--- config.mk ---
export PLATFORM = asap7
export DESIGN_NAME = mdr_sequencer
export DESIGN_NICKNAME = d
export VERILOG_FILES = /design/src/rtl/pkg_system_mdr.sv /design/src/rtl/mdr_sequencer.sv
export SDC_FILE = /design/constraint.sdc
export NUM_CORES = 1
export LEC_CHECK = 0
export ABC_AREA = 0
export BUFFER_PORTS_ARGS = -buffer_cell BUFx3_ASAP7_75t_R
export CORE_MARGIN = 1
export CORE_UTILIZATION = 25
export CORNER = TC
export CTS_BUF_LIST = BUFx4_ASAP7_75t_R
export DETAILED_ROUTE_END_ITERATION = 8
export SLEW_MARGIN = 20
export SYNTH_ARGS = -nofsm -noshare
export SYNTH_HDL_FRONTEND = slang
export SYNTH_SLANG_ARGS = --single-unit
--- constraint.sdc ---
# times in ps, capacitances in fF
create_clock -name i_clk -period 460 [get_ports i_clk]
set_input_delay 92 -clock i_clk [delete_from_list [all_inputs] [get_ports i_clk]]
set_output_delay 92 -clock i_clk [all_outputs]
set_load 0.5 [all_outputs]
--- src/rtl/pkg_system_mdr.sv ---
// rtl/pkg_system_mdr.sv - shared types and constants for the MDR unit
//
// DW             : operand width
// data_in_t      : DW-bit operand
// data_t         : 2*DW-bit result / wide datapath word
// op_t           : ALU selector (NULL passes operand a through)
// op_select_t    : requested operation
// mdr_seq_state_t: mdr_sequencer FSM states
package pkg_system_mdr;

  localparam int DW = 16;

  typedef logic [DW-1:0]   data_in_t;
  typedef logic [2*DW-1:0] data_t;

  typedef enum logic [1:0] {
    NULL = 2'd0,
    ADD  = 2'd1,
    SUBS = 2'd2
  } op_t;

  typedef enum logic [1:0] {
    MULT = 2'd0,
    DIV  = 2'd1,
    ROOT = 2'd2
  } op_select_t;

  typedef enum logic [1:0] {
    IDLE = 2'd0,
    LOAD = 2'd1,
    ITER = 2'd2,
    DONE = 2'd3
  } mdr_seq_state_t;

endpackage

--- src/rtl/mdr_sequencer.sv ---
// rtl/mdr_sequencer.sv - iterative multiply/divide/root control stage ahead of alu_mult
//
// Optional feature macro: MDR_SEQ_EARLY_TERM_EN (MULT stops once the remaining
// multiplier bits are all zero).
//
// Ports:
//   i_clk, i_rst_n         clock, asynchronous active-low reset
//   i_start, i_op, i_a, i_b request (sampled only in IDLE)
//   o_busy, o_done         status; o_done is a one-cycle pulse
//   o_result, o_rem, o_err result, remainder, divide-by-zero (held until next LOAD)
//   o_alu_*                selector, op, enable, init, flag and operands to the ALU
//   i_alu_M, i_alu_DR      ALU results, captured at the next edge
//   i_alu_flag             ALU flag, only checked by assertion during DIV subtracts
module mdr_sequencer
  import pkg_system_mdr::*;
(
  input  logic       i_clk,
  input  logic       i_rst_n,
  input  logic       i_start,
  input  op_select_t i_op,
  input  data_in_t   i_a,
  input  data_in_t   i_b,
  output logic       o_busy,
  output logic       o_done,
  output data_t      o_result,
  output data_in_t   o_rem,
  output logic       o_err,
  output op_t        o_alu_sltr,
  output op_select_t o_alu_op,
  output logic       o_alu_en,
  output logic       o_alu_init,
  output logic       o_alu_flag,
  output data_in_t   o_alu_a_M,
  output data_in_t   o_alu_b_M,
  output data_t      o_alu_a_DR,
  output data_t      o_alu_b_DR,
  input  data_in_t   i_alu_M,
  input  data_t      i_alu_DR,
  input  logic       i_alu_flag
);

  localparam int CNT_W = $clog2(DW + 1);

  mdr_seq_state_t   state_q, state_d;
  op_select_t       op_q, op_d;
  data_in_t         a_q, a_d;           // multiplier/acc_lo, dividend or radicand shifter
  data_in_t         b_q, b_d;           // multiplicand or divisor
  data_in_t         acc_hi_q, acc_hi_d; // MULT upper accumulator
  data_t            rem_q, rem_d;       // DIV/ROOT partial remainder
  data_in_t         qr_q, qr_d;         // quotient or root being built
  logic [CNT_W-1:0] cnt_q, cnt_d;
  data_t            result_q, result_d;
  data_in_t         rem_out_q, rem_out_d;
  logic             err_q, err_d;

  logic             carry;
  data_t            rem_p;
  data_t            trial;
`ifdef MDR_SEQ_EARLY_TERM_EN
  data_t            mul_mask;
`endif

  always_comb begin
    state_d    = state_q;
    op_d       = op_q;
    a_d        = a_q;
    b_d        = b_q;
    acc_hi_d   = acc_hi_q;
    rem_d      = rem_q;
    qr_d       = qr_q;
    cnt_d      = cnt_q;
    result_d   = result_q;
    rem_out_d  = rem_out_q;
    err_d      = err_q;
    carry      = 1'b0;
    rem_p      = '0;
    trial      = '0;
`ifdef MDR_SEQ_EARLY_TERM_EN
    mul_mask   = (data_t'(1) << cnt_q) - data_t'(1);
`endif
    o_alu_sltr = NULL;
    o_alu_op   = MULT;
    o_alu_en   = 1'b0;
    o_alu_init = 1'b0;
    o_alu_flag = 1'b0;
    o_alu_a_M  = '0;
    o_alu_b_M  = '0;
    o_alu_a_DR = '0;
    o_alu_b_DR = '0;

    case (state_q)
      IDLE: begin
        if (i_start) begin
          op_d    = i_op;
          a_d     = i_a;
          b_d     = i_b;
          state_d = LOAD;
        end
      end

      LOAD: begin
        o_alu_init = 1'b1;
        acc_hi_d   = '0;
        rem_d      = '0;
        qr_d       = '0;
        err_d      = 1'b0;
        result_d   = '0;
        rem_out_d  = '0;
        cnt_d      = (op_q == ROOT) ? CNT_W'(DW / 2) : CNT_W'(DW);
        state_d    = ITER;
`ifdef MDR_SEQ_EARLY_TERM_EN
        // Shift b through acc_lo so early exit tracks the highest set bit of b.
        if (op_q == MULT) begin
          a_d = b_q;
          b_d = a_q;
        end
`endif
        // Divide-by-zero settles its result here and passes through one
        // idle ITER cycle, which keeps its done pulse after edge 2.
        if (op_q == DIV && b_q == '0) begin
          err_d     = 1'b1;
          result_d  = {{DW{1'b0}}, {DW{1'b1}}};
          rem_out_d = a_q;
        end
      end

      ITER: begin
        o_alu_en = 1'b1;
        o_alu_op = op_q;
        cnt_d    = cnt_q - 1'b1;
        if (err_q) begin
          state_d = DONE;
        end else begin
          if (cnt_q == CNT_W'(1)) state_d = DONE;
          case (op_q)
            MULT: begin
              o_alu_a_M = acc_hi_q;
              o_alu_b_M = b_q;
              if (a_q[0]) o_alu_sltr = ADD;
              // The ALU sum is DW bits wide; a wrap shows up as a smaller value.
              carry    = (i_alu_M < acc_hi_q);
              acc_hi_d = {carry, i_alu_M[DW-1:1]};
              a_d      = {i_alu_M[0], a_q[DW-1:1]};
`ifdef MDR_SEQ_EARLY_TERM_EN
              if ((data_t'(a_q) & mul_mask) == '0) begin
                {acc_hi_d, a_d} = {acc_hi_q, a_q} >> cnt_q;
                state_d         = DONE;
              end
`endif
            end
            DIV: begin
              rem_p      = {rem_q[2*DW-2:0], a_q[DW-1]};
              a_d        = a_q << 1;
              o_alu_a_DR = rem_p;
              if (rem_p >= data_t'(b_q)) begin
                o_alu_sltr = SUBS;
                o_alu_b_DR = data_t'(b_q);
                o_alu_flag = 1'b1;
                qr_d       = {qr_q[DW-2:0], 1'b1};
              end else begin
                qr_d       = {qr_q[DW-2:0], 1'b0};
              end
              rem_d = i_alu_DR;
            end
            ROOT: begin
              rem_p      = {rem_q[2*DW-3:0], a_q[DW-1:DW-2]};
              trial      = {{(DW-2){1'b0}}, qr_q, 2'b01};
              a_d        = a_q << 2;
              o_alu_a_DR = rem_p;
              if (rem_p >= trial) begin
                o_alu_sltr = SUBS;
                o_alu_b_DR = trial;
                qr_d       = {qr_q[DW-2:0], 1'b1};
              end else begin
                qr_d       = {qr_q[DW-2:0], 1'b0};
              end
              rem_d = i_alu_DR;
            end
            default: ;
          endcase
          if (state_d == DONE) begin
            result_d  = (op_q == MULT) ? {acc_hi_d, a_d} : data_t'(qr_d);
            rem_out_d = (op_q == MULT) ? '0 : rem_d[DW-1:0];
          end
        end
      end

      DONE: state_d = IDLE;

      default: state_d = IDLE;
    endcase
  end

  always_ff @(posedge i_clk or negedge i_rst_n) begin
    if (!i_rst_n) begin
      state_q   <= IDLE;
      op_q      <= MULT;
      a_q       <= '0;
      b_q       <= '0;
      acc_hi_q  <= '0;
      rem_q     <= '0;
      qr_q      <= '0;
      cnt_q     <= '0;
      result_q  <= '0;
      rem_out_q <= '0;
      err_q     <= 1'b0;
    end else begin
      state_q   <= state_d;
      op_q      <= op_d;
      a_q       <= a_d;
      b_q       <= b_d;
      acc_hi_q  <= acc_hi_d;
      rem_q     <= rem_d;
      qr_q      <= qr_d;
      cnt_q     <= cnt_d;
      result_q  <= result_d;
      rem_out_q <= rem_out_d;
      err_q     <= err_d;
    end
  end

  assign o_busy   = (state_q != IDLE);
  assign o_done   = (state_q == DONE);
  assign o_result = result_q;
  assign o_rem    = rem_out_q;
  assign o_err    = err_q;

  // A divide subtract is only issued when rem' >= b, so the ALU must report no borrow.
  assert property (@(posedge i_clk) disable iff (!i_rst_n)
    (state_q == ITER && op_q == DIV && o_alu_sltr == SUBS) |-> i_alu_flag);

endmodule
==> impl_metrics.csv, run 1 <==
group,metric,value,unit
outcome,outcome,"finished, violations left",
outcome,failed_checks,"negative setup slack",
worst_setup_path,required,368,ps
timing,relSlewSlack,53.6,%
global_routing,grt-busiest-layer,"M2",
yosys,synth_area_leaders,"DFFASRHQNx1 (39%), AO21x1 (6.9%), OA21x2 (5.2%)",
drt,drt-initial-drc-count,339,
worst_setup_path,crit_chain,"XOR2x2 -> AO221x1 -> NOR3x1 -> AO211x2 -> AO32x1 -> BUFx6f -> OR3x1 -> OA211x2 -> BUFx3",
floorplanning,fp.dieArea,693,um2
yosys,synth-async-reset-ratio,100,%
worst_setup_path,path_class,"register to primary output",
timing,tns,-1204,ps
yosys,synth_ff_type,"DFFASRHQNx1",
yosys,yosysMostFrequentCell,"INVx1",
min_path,hold_end,"b_q[10]",
timing,rsz0062_at_grt,"yes",
drt,post-route-drc-count,0,
floorplanning,ios,240,
worst_setup_path,reg2reg_from,"op_q[0]",
cells_and_area,final_cells,1701,
cells_and_area,fillerInstances,2745,
job,maxCapViolations,0,
timing,fin_ws,-66.1,ps
yosys,netlist.area_leader.share,39.2,%
floorplanning,die_x,26.3,um
yosys,yosysTopAreaCell,"DFFASRHQNx1",
floorplanning,start_util,25.4,%
timing,tightest_slew,149,ps
global_routing,grt_max_degree,84,
drt,post_drt_wl_per_cell,2.77,um
clocking,cts_htree_levels,4,
worst_setup_path,reg2regPathDepth,9,
drt,vias,12900,
worst_setup_path,rr_endpoint,"o_result[12]",
floorplanning,rows,89,
drt,wl,4710,um
yosys,synth.avg_cell_area,0.131,um2
clocking,tritoncts,"done",
global_routing,grt_pass1_vias,11200,
timing,hold_viol,0,
clocking,root_buffer,"BUFx4",
pwr,p_leak,146,nW
pwr,vdd_drop_max,4770,uV
pwr,power,2.82,mW
worst_setup_path,ff2ff_setup_slack,63,ps
place,numPortBuffers,223,
place,place_congestion,0.574,
worst_setup_path,cp.arrival,434,ps
drt,vias_per_cell,7.58,
worst_setup_path,end_kind,"primary output",
yosys,netlist_instances,1130,
worst_setup_path,startpoint_type,"register",
cells_and_area,final_util,31.5,%
yosys,synth_warnings,1,
clocking,clock_latency,84,ps
global_routing,grt_remaining_overflow,0,
cells_and_area,fin_nets,1597,
global_routing,grt_pass1_wl,6780,um
yosys,syn_area,148,um2
worst_setup_path,crit_fanout,6,
yosys,yosys-top-cells-count,"INVx1 (160), DFFASRHQNx1 (153), AO21x1 (116)",
clocking,cts_buffers,17,
place,placed_cells,1645,
clocking,clk_path_buf_depth,2,
yosys,yosysSeqAreaShare,39.2,%
drt,first_pass_iters,4,
global_routing,m2_usage,18.7,%
worst_setup_path,critical-path-top-delay-family,"compound AO/OA/AOI/OAI gates",
floorplanning,chipHeight,26.3,um
cells_and_area,flow.area_growth_from_synthesis,24.1,%
clocking,cts.sinks,153,
pwr,power_density,15400,nW/um2
timing,setup_viol,20,
timing,clock.fmax,1900,MHz
cells_and_area,antenna_cells,0,
global_routing,grt_use_total,7.99,%
worst_setup_path,slowest_stage,"DFFASRHQNx1",
min_path,hold_class,"primary input to register",
worst_setup_path,critPathBufInv,2,
place,pre_cts_ws,16.0,ps
cells_and_area,drive_above_1_share,38.3,%
place,place_hpwl,3510,um
timing,finalCriticalPeriod,526,ps
min_path,min_path_cells,2,
clocking,clkSlewWorstSetupHoldPaths,26,ps
yosys,synth.distinct_cells,43,
floorplanning,core_area,583,um2
timing,drv_slew,0,
min_path,min_from,"i_b[10]",
drt,postRouteAntennaNets,0,
worst_setup_path,cpPeakStageDelay,82,ps
global_routing,m4_usage,3.20,%
yosys,synth-seq-cells,153,
timing,min_period_over_period,114,%
timing,finClkSkew,6.35,ps
global_routing,gr-usage-m3,14.7,%
-- per-stage QoR --
stage,cell area (um2),hold WS (ps)
3_5_place_dp,177,64.2
3_3_place_gp,177,63.8
5_1_grt,184,12.7
4_1_cts,181,16.8
2_1_floorplan,155,61.6
6_report,184,24.1
-- placed cells by master, fill, tap and decap left out, types with 8 or more instances in the layout --
cell type and n:
BUFx3 281, INVx1 156, DFFASRHQNx1 153, TIEHIx1 153, AO21x1 116, AND3x1 80, OA21x2 76, AND2x2 66
AO32x1 66, AO22x1 48, OA211x2 41, NOR2x1 34, NAND2x1 28, AO221x1 23, OR3x1 23, BUFx4 22
XNOR2x2 15, TIELOx1 14, BUFx6f 13, INVx2 12, AND4x1 12, OR2x2 12, OR4x1 8
-- final cells by class --
class                      count  area [um2]  area share [%]
multi-input combinational    709        75.5            41.1
sequential                   153        58.0            31.6
timing repair buffer         302        27.7            15.1
tie                          167        7.30            3.98
inverter                     161        7.12            3.88
tap                          178        5.19            2.83
clock buffer                  19        1.94            1.06
clock inverter                12       0.787           0.429
-- worst register-to-register path: stages (launching register included) --
cell	delay, ps
DFFASRHQNx1	65
BUFx5	40
NAND2x2	27
BUFx3	53
NAND2x1	25
BUFx6f	43
OA211x2	65
AO21x1	24
OR3x1	31
OA21x2	19
-- flip-flops by register name, summed over array words and instances (netlist names) --
signal,cells
state_q,2
o_err,1
qr_q,16
op_q,2
o_result,32
acc_hi_q,16
rem_q,31
o_rem,16
b_q,16
a_q,16
cnt_q,5
-- logic make-up after synthesis --
logic type               synth area share, %
adder cells (fa/ha/maj)                0.621
AND/OR/NAND/NOR                         17.1
buffers and inverters                   10.2
XOR/XNOR                                2.77
other                                 0.0592
AO/OA/AOI/OAI                           30.0
flip-flops                              39.2
-- layer usage --
layer	wire length [um]	vias up
M7	1	-
M6	0	2
M5	189	2
M4	564	155
M3	2140	976
M2	1810	7188
M1	-	4571
-- report_power, final --
group	internal (mW)	switching [mW]	leakage, nW	total [mW]
clock network	0.0816	0.145	3.04	0.227
logic	0.932	0.921	119	1.85
registers	0.613	0.127	24.8	0.740
-- worst max path at each step --
stage	from	endpoint	slack, ps	cells past startpoint
final	rem_q[9]	o_alu_b_DR[0]	-66	9
after detailed placement	rem_q[27]	o_alu_b_DR[0]	16	9
after CTS	rem_q[3]	o_alu_b_DR[1]	-73	10
after global placement	rem_q[28]	o_alu_b_DR[0]	17	9
after floorplan	b_q[5]	o_alu_b_DR[7]	55	9
after global routing	rem_q[3]	o_alu_b_DR[6]	-85	10
-- repair_timing --
action	CTS	global route
hold buffers	0	0
setup buffers	12	9
endpoints found under the setup margin	86	86
pin swaps	21	9
gates cloned	1	3
hold endpoints to repair	0	0
resized for setup	16	22
(Power assumes the default switching activity.)
==> run 2, diff against run 1 <==
--- a/config.mk
+++ b/config.mk
@@ -6,12 +6,13 @@
 export NUM_CORES = 1
 export LEC_CHECK = 0
 export ABC_AREA = 0
-export BUFFER_PORTS_ARGS = -buffer_cell BUFx3_ASAP7_75t_R
 export CORE_MARGIN = 1
 export CORE_UTILIZATION = 25
 export CORNER = TC
 export CTS_BUF_LIST = BUFx4_ASAP7_75t_R
 export DETAILED_ROUTE_END_ITERATION = 8
+export DONT_BUFFER_PORTS = 1
+export SKIP_LAST_GASP = 1
 export SLEW_MARGIN = 20
 export SYNTH_ARGS = -nofsm -noshare
 export SYNTH_HDL_FRONTEND = slang
==> impl_metrics.csv, run 2 (synthesis results as in run 1) <==
group,metric,value,unit
outcome,outcome,"finished, violations left",
outcome,failed_checks,"negative setup slack",
timing,drv_slew,0,
drt,vias,11900,
floorplanning,core_area,583,um2
worst_setup_path,startpoint,"rem_q[9]",
clocking,clk_path_buf_depth,2,
global_routing,grt_pass1_vias,9990,
drt,wl_m2,1720,um
place,place_hpwl,3360,um
clocking,clock_latency,84,ps
worst_setup_path,rr_endpoint,"o_result[14]",
worst_setup_path,crit_fanout,5,
timing,hold_viol,0,
place,place_congestion,0.574,
pwr,power,2.61,mW
pwr,p_leak,113,nW
timing,fin_ws,-48.4,ps
drt,dr_wl_m4,561,um
cells_and_area,layout_common_cells,"INVx1 (153), DFFASRHQNx1 (153), TIEHIx1 (153)",
global_routing,grt_max_degree,85,
floorplanning,ios,240,
clocking,root_buffer,"BUFx4",
floorplanning,die_x,26.3,um
cells_and_area,fin_area,164,um2
timing,rsz0062_at_grt,"yes",
cells_and_area,fillerInstances,2678,
floorplanning,fp.dieArea,693,um2
drt,first_pass_iters,4,
cells_and_area,fin_nets,1379,
floorplanning,rows,89,
cells_and_area,antenna_cells,0,
timing,clock.fmax,1970,MHz
worst_setup_path,critical_path.endpoint,"o_alu_b_DR[0]",
worst_setup_path,reg2reg_from,"op_q[1]",
drt,post-route-drc-count,0,
cells_and_area,largest_reg_flops,32,
global_routing,grt_remaining_overflow,0,
clocking,tritoncts,"done",
timing,tightest_slew,225,ps
clocking,cts.sinks,153,
drt,vias_per_cell,8.05,
floorplanning,chipHeight,26.3,um
global_routing,grt_use_total,7.77,%
cells_and_area,drive_above_1_share,28.3,%
place,numPortBuffers,0,
global_routing,grt_pass1_wl,6480,um
drt,wl_m3,2000,um
place,placed_area,156,um2
pwr,vdd_drop_max,3910,uV
worst_setup_path,startpoint_type,"register",
clocking,clkSlewWorstSetupHoldPaths,28,ps
worst_setup_path,required,368,ps
worst_setup_path,path_class,"register to primary output",
worst_setup_path,reg2regPathDepth,9,
pwr,power_density,16000,nW/um2
worst_setup_path,cp.arrival,416,ps
clocking,cts_buffers,17,
drt,wl,4550,um
timing,finalCriticalPeriod,508,ps
cells_and_area,flow.area_growth_from_synthesis,10.8,%
timing,min_period_over_period,111,%
timing,relSlewSlack,29.8,%
clocking,cts_htree_levels,4,
floorplanning,start_util,25.4,%
drt,drt-initial-drc-count,352,
worst_setup_path,end_kind,"primary output",
timing,finClkSkew,5.68,ps
worst_setup_path,ff2ff_setup_slack,46,ps
job,maxCapViolations,0,
drt,postRouteAntennaNets,0,
timing,setup_viol,20,
drt,post_drt_wl_per_cell,3.07,um
timing,tns,-803,ps
min_path,hold_class,"primary input to register",
## run 2: cell types whose count changed in the layout (fill, tap and decap cells not counted), sizes merged
cell,previous run,this run
BUF,321,102
INV,173,175
## run 2: worst min path at each step
stage	from	end	slack, ps	cells past startpoint
2_1_floorplan	a_q[9]	a_q[9]	62	1
3_3_place_gp	a_q[9]	a_q[9]	64	1
3_5_place_dp	a_q[9]	a_q[9]	64	1
4_1_cts	i_op[1]	op_q[1]	2	1
5_1_grt	i_alu_DR[30]	rem_q[30]	0.002	1
6_report	i_alu_DR[14]	rem_q[14]	10	1
## run 2: final cells by class
cell class | count | area, um2 | share of cell area [%]
tie cells | 167 | 7.30 | 4.46
clock buffers | 18 | 1.84 | 1.12
clock inverters | 14 | 1.02 | 0.623
inverters | 161 | 7.16 | 4.37
repair buffers | 84 | 7.84 | 4.79
flip-flops and latches | 153 | 58.0 | 35.4
multi-input cells | 709 | 75.4 | 46.1
well taps | 178 | 5.19 | 3.17
## run 2: per-layer routing
layer | global-route usage (%) | part of all wire [%] | vias up
M1 | - | - | 4136
M2 | 18.0 | 38 | 6706
M3 | 13.8 | 44 | 944
M4 | 3.29 | 12 | 159
M5 | 3.43 | 5.8 | 4
M6 | 0 | 0.044 | 0
M7 | 0 | 0 | -
## run 2: what timing repair did
item | 4_1_cts | 5_1_grt
pin swaps | 20 | 11
endpoints found under the hold margin | 72 | 22
hold buffers | 2 | 22
cloned | 1 | 0
setup endpoints to repair | 68 | 62
setup buffers | 22 | 0
## run 2: stage by stage
| stage | std cells | hold slack [ps] | utilization (%) | worst slack (ps) |
|---|---|---|---|---|
| after floorplan | 1295 | 61.6 | - | 55.1 |
| after global placement | 1405 | 64.3 | 26.7 | 24.8 |
| after detailed placement | 1405 | 64.3 | 26.7 | 24.5 |
| after CTS | 1462 | 2.00 | 27.7 | -49.6 |
| after global routing | 1484 | 0.00216 | 28.1 | -62.4 |
| final | 1484 | 10.5 | 28.1 | -48.4 |
## run 2: worst max-delay path: stages, from the launching register on
cell,delay [ps]
DFFASRHQNx1,82
XOR2x2,42
AO221x1,22
NOR3x1,20
AO211x2,26
AO32x2,48
OR3x1,46
OA211x2,42
## run 2: where the power goes
group	switching [mW]	internal (mW)	total, mW
registers	0.129	0.613	0.742
clock network	0.153	0.0811	0.234
logic	0.869	0.768	1.64
